**src/rtl/fifo_wptr_full.sv**
```systemverilog
// Write-domain side of the async FIFO: binary/Gray write pointer, RAM write
// port, and full / almost-full / level / overflow status against the synced read pointer.
module fifo_wptr_full #(
   parameter int ADDR_W    = 4,
   parameter int AF_MARGIN = 2
) (
   input  logic              clk,
   input  logic              rst,
   input  logic              winc,
   input  logic [ADDR_W:0]   rptr_sync,
   input  logic              ovf_clr,
   output logic              wen,
   output logic [ADDR_W-1:0] waddr,
   output logic [ADDR_W:0]   wptr,
   output logic              wfull,
   output logic              walmost_full,
   output logic [ADDR_W:0]   wlevel,
   output logic              woverflow
);

   localparam int              DEPTH     = 1 << ADDR_W;
   localparam logic [ADDR_W:0] AF_THRESH = (ADDR_W + 1)'(DEPTH - AF_MARGIN);

   logic [ADDR_W:0] wbin_q, wbin_d;
   logic [ADDR_W:0] wptr_q, wptr_d;
   logic [ADDR_W:0] wlevel_q, wlevel_d;
   logic [ADDR_W:0] rbin;
   logic            wfull_q, wfull_d;
   logic            waf_q, waf_d;
   logic            wovf_q, wovf_d;

   // Gray-to-binary: each binary bit is the XOR of all Gray bits at or above it.
   for (genvar i = 0; i <= ADDR_W; i++) begin : g_rbin
      assign rbin[i] = ^(rptr_sync >> i);
   end

   assign wen = winc & ~wfull_q;

   always_comb begin
      wbin_d   = wbin_q + (ADDR_W + 1)'(wen);
      wptr_d   = (wbin_d >> 1) ^ wbin_d;
      wfull_d  = (wptr_d == {~rptr_sync[ADDR_W:ADDR_W-1], rptr_sync[ADDR_W-2:0]});
      wlevel_d = wbin_d - rbin;
      waf_d    = (wlevel_d >= AF_THRESH);
      wovf_d   = (winc & wfull_q) | (wovf_q & ~ovf_clr);
   end

   always_ff @(posedge clk or negedge rst) begin
      if (!rst) begin
         wbin_q   <= '0;
         wptr_q   <= '0;
         wlevel_q <= '0;
         wfull_q  <= 1'b0;
         waf_q    <= 1'b0;
         wovf_q   <= 1'b0;
      end else begin
         wbin_q   <= wbin_d;
         wptr_q   <= wptr_d;
         wlevel_q <= wlevel_d;
         wfull_q  <= wfull_d;
         waf_q    <= waf_d;
         wovf_q   <= wovf_d;
      end
   end

   assign waddr        = wbin_q[ADDR_W-1:0];
   assign wptr         = wptr_q;
   assign wfull        = wfull_q;
   assign walmost_full = waf_q;
   assign wlevel       = wlevel_q;
   assign woverflow    = wovf_q;

endmodule
```
**config.mk**
```make
export PLATFORM = asap7
export DESIGN_NAME = fifo_wptr_full
export DESIGN_NICKNAME = d
export VERILOG_FILES = /design/src/rtl/fifo_wptr_full.sv
export SDC_FILE = /design/constraint.sdc
export NUM_CORES = 1
export LEC_CHECK = 0
export BUFFER_PORTS_ARGS = -buffer_cell BUFx2_ASAP7_75t_R
export CORE_MARGIN = 1
export CORE_UTILIZATION = 50
export CORNER = TC
export DETAILED_ROUTE_END_ITERATION = 7
export GPL_ROUTABILITY_DRIVEN = 1
export PLACE_DENSITY = 0.76
export SLEW_MARGIN = 40
export SYNTH_ARGS = -nofsm -noshare
export SYNTH_HDL_FRONTEND = slang
export SYNTH_SLANG_ARGS = --single-unit
```
**constraint.sdc**
```tcl
# times in ps, capacitances in fF
create_clock -name clk -period 675 [get_ports clk]
set_input_delay 168.75 -clock clk [delete_from_list [all_inputs] [get_ports clk]]
set_output_delay 168.75 -clock clk [all_outputs]
set_load 2 [all_outputs]
```
==> flow_metrics.env, run 1 <==
export IMPL_vias_per_cell=5.07
export IMPL_nNetsFinal=157
export IMPL_post_cts_setup_buffers=0
export IMPL_report_final_slew_viol_count=0
export IMPL_synth_cells=100
export IMPL_synth_xor_area_share_pct=21.6
export IMPL_relSlewSlack_pct=77.1
export IMPL_first_global_vias=980
export IMPL_seqPwrFrac_pct=28.2
export IMPL_min_period_ps=529
export IMPL_io_buffer_count=26
export IMPL_ys_ff_latch=17
export IMPL_synth_comb_area_leader="XOR/XNOR gates"
export IMPL_p_clk_share_pct=7.0
export IMPL_power_switching_share_pct=37.4
export IMPL_finClkSkew_ps=3.81
export IMPL_leakagePower_uw=0.0115
export IMPL_synth_simple_area_share_pct=14.4
export IMPL_drv_cap=0
export IMPL_drc=0
export IMPL_synth_warnings=1
export IMPL_drt_initial_drc_count=31
export IMPL_grtUsagem4_pct=1.88
export IMPL_finalCritPeriodShare_pct=78.4
export IMPL_rsz0062_at_grt="false"
export IMPL_cp_start_kind="primary input"
export IMPL_synth_cell_types=25
export IMPL_clockBufferDepth=2
export IMPL_ant_nets=0
export IMPL_fill_cells=141
export IMPL_synth_compound_area_share_pct=10.7
export IMPL_cts_resized=0
export IMPL_p_sw_uw=82.0
export IMPL_power_density_nw_per_um2=11600
export IMPL_drt_first_pass_iters=2
export IMPL_top_usage_layer="M3"
export IMPL_fp_dieW_um=7.47
export IMPL_overflow=0
export IMPL_combPwrFrac_pct=64.9
export IMPL_n_antenna_cell=0
export IMPL_grt_pass1_wl_um=406
export IMPL_mostFrequentLayoutCells="30 x BUFx2, 24 x INVx1, 17 x DFFASRHQNx1, 17 x TIEHIx1, 15 x XNOR2x2"
export IMPL_h_tree_depth=1
export IMPL_fin_area_um2=18.9
export IMPL_die_y_um=7.47
export IMPL_synthAdderAreaFrac_pct=1.37
export IMPL_hpwl_um=207
export IMPL_grt_util_m3_pct=12.4
export IMPL_vdd_ir_drop_max_mv=4.37
export IMPL_clkTransAtPathRegs_ps=28
export IMPL_cts_buffers=3
export IMPL_grtUsagem2_pct=9.93
export IMPL_area_growth_pct=26.7
export IMPL_grt_usage_pct=5.58
export IMPL_path_class="primary input to register"
export IMPL_ctsHoldBuffers=0
export IMPL_hold_viol=0
export IMPL_worst_pin_slew_ps=73.3
export IMPL_start_util_pct=53.9
export IMPL_hold_depth=2
export IMPL_hold_class="register to register"
export IMPL_pin_count=27
export IMPL_grt_max_degree=18
export IMPL_rrSetupSlack_ps=300
export IMPL_routabilityCongestion=0.479
export IMPL_worstPathRequired_ps=704
export IMPL_core_area_um2=27.7
export IMPL_cp_arrival_ps=558
export IMPL_path_max_fanout=4
export IMPL_routed_wl_um=243
export IMPL_setup_violations=0
export IMPL_rows=19
export IMPL_routedWlPerCell_um=1.32
export IMPL_tns_ps=0
export IMPL_layout_commonest_cell="BUFx2"
export IMPL_avgSynthCellArea_um2=0.149
export IMPL_synth_area_um2=14.9
export IMPL_clk_latency_ps=45
export IMPL_ys_seq_area_share_pct=43.1
export IMPL_timing_fmax_mhz=1890
export IMPL_status="finished, final reports clean"
export IMPL_p_int_uw=137
export IMPL_cts_root_buffer="BUFx2"
export IMPL_reg2reg_depth=10
export IMPL_endpoint_kind="register"
export IMPL_num_vias=932
export IMPL_clock_sinks=17
export IMPL_placed_area_um2=18.6
export IMPL_die_area_um2=55.8
export IMPL_cts_tree="built"
export IMPL_layout_drive_gt1_share_pct=50.0
-- per-stage QoR --
stage | util (%) | setup slack (ps) | std cells | hold WS, ps | power (uW)
2_1_floorplan | - | 134 | 116 | 77.6 | 178
4_1_cts | 68.4 | 147 | 184 | 72.8 | 221
6_report | 68.4 | 146 | 184 | 71.8 | 219
3_3_place_gp | 67.3 | 106 | 180 | 70.9 | 204
5_1_grt | 68.4 | 140 | 184 | 74.0 | 228
3_5_place_dp | 67.3 | 98.9 | 180 | 73.2 | 207
-- worst paths after layout --
check / to / startpoint
max in group asynchronous: woverflow / rst
min in group asynchronous: wbin_q[1] / rst
worst max register to register: walmost_full / wfull
worst max-delay path: walmost_full / rptr_sync[4]
worst min-delay path: woverflow / woverflow
worst min register to register: woverflow / woverflow
-- cell usage after synthesis, drive strengths merged --
master | n | share of area [%]
INV | 27 | 8.5
TIEHI | 1 | 0.29
OA33 | 1 | 0.98
AND2 | 7 | 4.1
OA31 | 2 | 2.9
AND4 | 1 | 0.78
OR2 | 3 | 1.8
AND3 | 3 | 1.8
OA21 | 3 | 2.0
DFFASRHQN | 17 | 43
OAI21 | 1 | 0.78
NAND2 | 1 | 0.98
NOR2 | 3 | 1.8
AO22 | 1 | 0.88
XOR2 | 4 | 4.3
OR3 | 3 | 1.8
XNOR2 | 16 | 17
FA | 1 | 1.4
AND5 | 1 | 0.78
AO31 | 1 | 1.6
OA211 | 2 | 1.6
OR5 | 1 | 0.78
-- flip-flops by register name (all words and copies together), names as in the netlist --
signal	count
wbin_q	5
walmost_full	1
wptr	4
wlevel	5
woverflow	1
wfull	1
-- logic make-up after synthesis --
group,Yosys count
xor gates and xnor gates,20
and+or+nand+nor,23
AOI/OAI and AO/OA,11
DFF,17
buffers and inverters,27
adders and majority gates,1
other,1
-- power by group through the flow --
stage | clock (uW) | combinational [uW] | sequential, uW
detailed placement | 0 | 143 | 63.1
floorplan | 0 | 116 | 62.2
finish | 15.3 | 142 | 61.8
global route | 16.4 | 149 | 62.7
CTS | 15.6 | 144 | 62.0
global placement | 0 | 141 | 62.7
-- routing by layer --
metal,vias up,wire length [um]
M5,0,15
M2,486,78
M6,0,0
M7,-,0
M1,377,-
M3,50,128
M4,19,21
-- final cells by class --
type	instances	area [um2]	area share (%)
Sequential cell	17	6.44	34.0
Timing Repair Buffer	26	1.90	10.0
Clock buffer	4	0.292	1.54
Inverter	27	1.27	6.70
Tie cell	17	0.744	3.93
Tap cell	38	1.11	5.85
Multi-Input combinational cell	55	7.19	38.0
-- critical path, stage by stage --
cell and delay [ps]:
BUFx2 19, XOR2x2 40, XNOR2x2 43, XOR2x2 43, XNOR2x2 39, AND2x2 22, FAx1 29, INVx1 18
OR5x1 38, OA211x2 37, XOR2x2 35, AO31x2 24
(Power assumes the default switching activity.)
==> run 2: changes to the inputs <==
==> constraint.sdc (replaced) <==
# times in ps, capacitances in fF
create_clock -name clk -period 555 [get_ports clk]
set_input_delay 138.75 -clock clk [delete_from_list [all_inputs] [get_ports clk]]
set_output_delay 138.75 -clock clk [all_outputs]
set_load 2 [all_outputs]
==> run 2 against run 1 <==
Global-route usage decreased by 0.089 points. Count of clock-buffer cells in the layout unchanged. Critical path depth unchanged. Clock power rose by 20%. Core utilization unchanged. Critical path type unchanged. Highest routed layer unchanged.
==> flow_metrics.env, run 2 (synthesized netlist as in run 1, its figures left out) <==
export IMPL_status="finished, final reports clean"
export IMPL_first_global_vias=998
export IMPL_overflow=0
export IMPL_worstPathRequired_ps=583
export IMPL_grt_usage_pct=5.49
export IMPL_hold_class="register to register"
export IMPL_r2r_end="walmost_full"
export IMPL_timing_fmax_mhz=2000
export IMPL_worstHoldStart="woverflow"
export IMPL_fp_dieW_um=7.47
export IMPL_path_class="primary input to register"
export IMPL_cts_buffers=3
export IMPL_start_util_pct=53.9
export IMPL_tns_ps=0
export IMPL_num_vias=951
export IMPL_rrSetupSlack_ps=180
export IMPL_report_final_slew_viol_count=0
export IMPL_rows=19
export IMPL_cts_tree="built"
export IMPL_rsz0062_at_grt="false"
export IMPL_min_period_ps=499
export IMPL_drt_first_pass_iters=3
export IMPL_routabilityCongestion=0.479
export IMPL_layout_commonest_cell="BUFx2"
export IMPL_clkTransAtPathRegs_ps=28
export IMPL_ctsHoldBuffers=0
export IMPL_reg2reg_depth=10
export IMPL_routedWlPerCell_um=1.30
export IMPL_endpoint_kind="register"
export IMPL_hold_viol=0
export IMPL_area_growth_pct=26.7
export IMPL_layout_drive_gt1_share_pct=50.0
export IMPL_power_density_nw_per_um2=14100
export IMPL_post_cts_setup_buffers=0
export IMPL_io_buffer_count=26
export IMPL_drv_cap=0
export IMPL_setup_violations=0
export IMPL_pin_count=27
export IMPL_clockBufferDepth=2
export IMPL_nNetsFinal=157
export IMPL_setup_slack_ps=56.0
export IMPL_clock_sinks=17
export IMPL_relSlewSlack_pct=76.9
export IMPL_leakagePower_uw=0.0115
export IMPL_final_util_pct=68.4
export IMPL_finalCritPeriodShare_pct=89.9
export IMPL_hold_depth=2
export IMPL_finClkSkew_ps=3.87
export IMPL_cp_start_kind="primary input"
export IMPL_clk_latency_ps=45
export IMPL_ant_nets=0
export IMPL_r2r_start="wfull"
export IMPL_path_max_fanout=4
export IMPL_vias_per_cell=5.17
export IMPL_drc=0
export IMPL_fill_cells=152
export IMPL_cts_root_buffer="BUFx2"
export IMPL_grt_pass1_wl_um=400
export IMPL_worst_pin_slew_ps=73.9
export IMPL_h_tree_depth=1
export IMPL_n_antenna_cell=0
export IMPL_hpwl_um=207
export IMPL_routed_wl_um=239
export IMPL_mostFrequentLayoutCells="30 x BUFx2, 24 x INVx1, 17 x DFFASRHQNx1, 17 x TIEHIx1, 15 x XNOR2x2"
export IMPL_die_area_um2=55.8
export IMPL_cp_arrival_ps=527
export IMPL_hold_end="woverflow"
export IMPL_die_y_um=7.47
export IMPL_vdd_ir_drop_max_mv=5.48
export IMPL_core_area_um2=27.7
export IMPL_drt_initial_drc_count=34
export IMPL_place_worst_setup_slack_ps=9.01
export IMPL_cts_resized=0
export IMPL_grt_max_degree=18
==> run 2: cell counts in the layout (fill, tap and decap cells not counted) <==
Identical to the previous run, type by type.
==> run 2: cell type report <==
type                       instances  area (um2)  share of cell area, %
inverter                          27        1.27                   6.70
sequential                        17        6.44                   34.0
tap                               38        1.11                   5.85
clock buffer                       4       0.292                   1.54
timing repair buffer              26        1.90                   10.0
tie                               17       0.744                   3.93
multi-input combinational         55        7.19                   38.0
==> run 2: routing by layer <==
layer / up-vias / global-route usage, % / routed length, um
M1: 377 / - / -
M2: 514 / 9.60 / 76
M3: 44 / 12.4 / 128
M4: 16 / 1.96 / 19
M5: 0 / 2.66 / 14
M6: 0 / 0 / 0
M7: - / 0 / 0
==> run 2: how the worst max path moves through the flow <==
stage,from,to,slack [ps],cells after the start
floorplan,rptr_sync[4],walmost_full,44,11
global placement,rptr_sync[4],walmost_full,16,12
detailed placement,rptr_sync[3],walmost_full,9,12
CTS,rptr_sync[3],walmost_full,57,12
global route,rptr_sync[3],walmost_full,50,12
finish,rptr_sync[4],walmost_full,56,12
==> run 2: power by group <==
part	internal [uW]	total (uW)	leakage, uW	switching [uW]
Sequential	65.1	75.3	0.00301	10.1
Clock	7.36	18.4	0.000273	11.0
Combinational	94.6	173	0.00825	78.4
==> run 2: metrics by stage <==
stage | total power (uW) | area (um2) | hold slack (ps) | cells
after CTS | 269 | 18.9 | 72.7 | 184
after detailed placement | 251 | 18.6 | 73.0 | 180
final | 267 | 18.9 | 71.1 | 184
after global placement | 248 | 18.6 | 70.9 | 180
after global routing | 277 | 18.9 | 73.4 | 184
after floorplan | 217 | 15.6 | 77.6 | 116
==> run 2: critical path: stages <==
cell and delay (ps):
BUFx2 19, XOR2x2 40, XNOR2x2 43, XOR2x2 43
XNOR2x2 40, AND2x2 22, FAx1 29, INVx1 18
OR5x1 38, OA211x2 37, XOR2x2 35, AO31x2 24
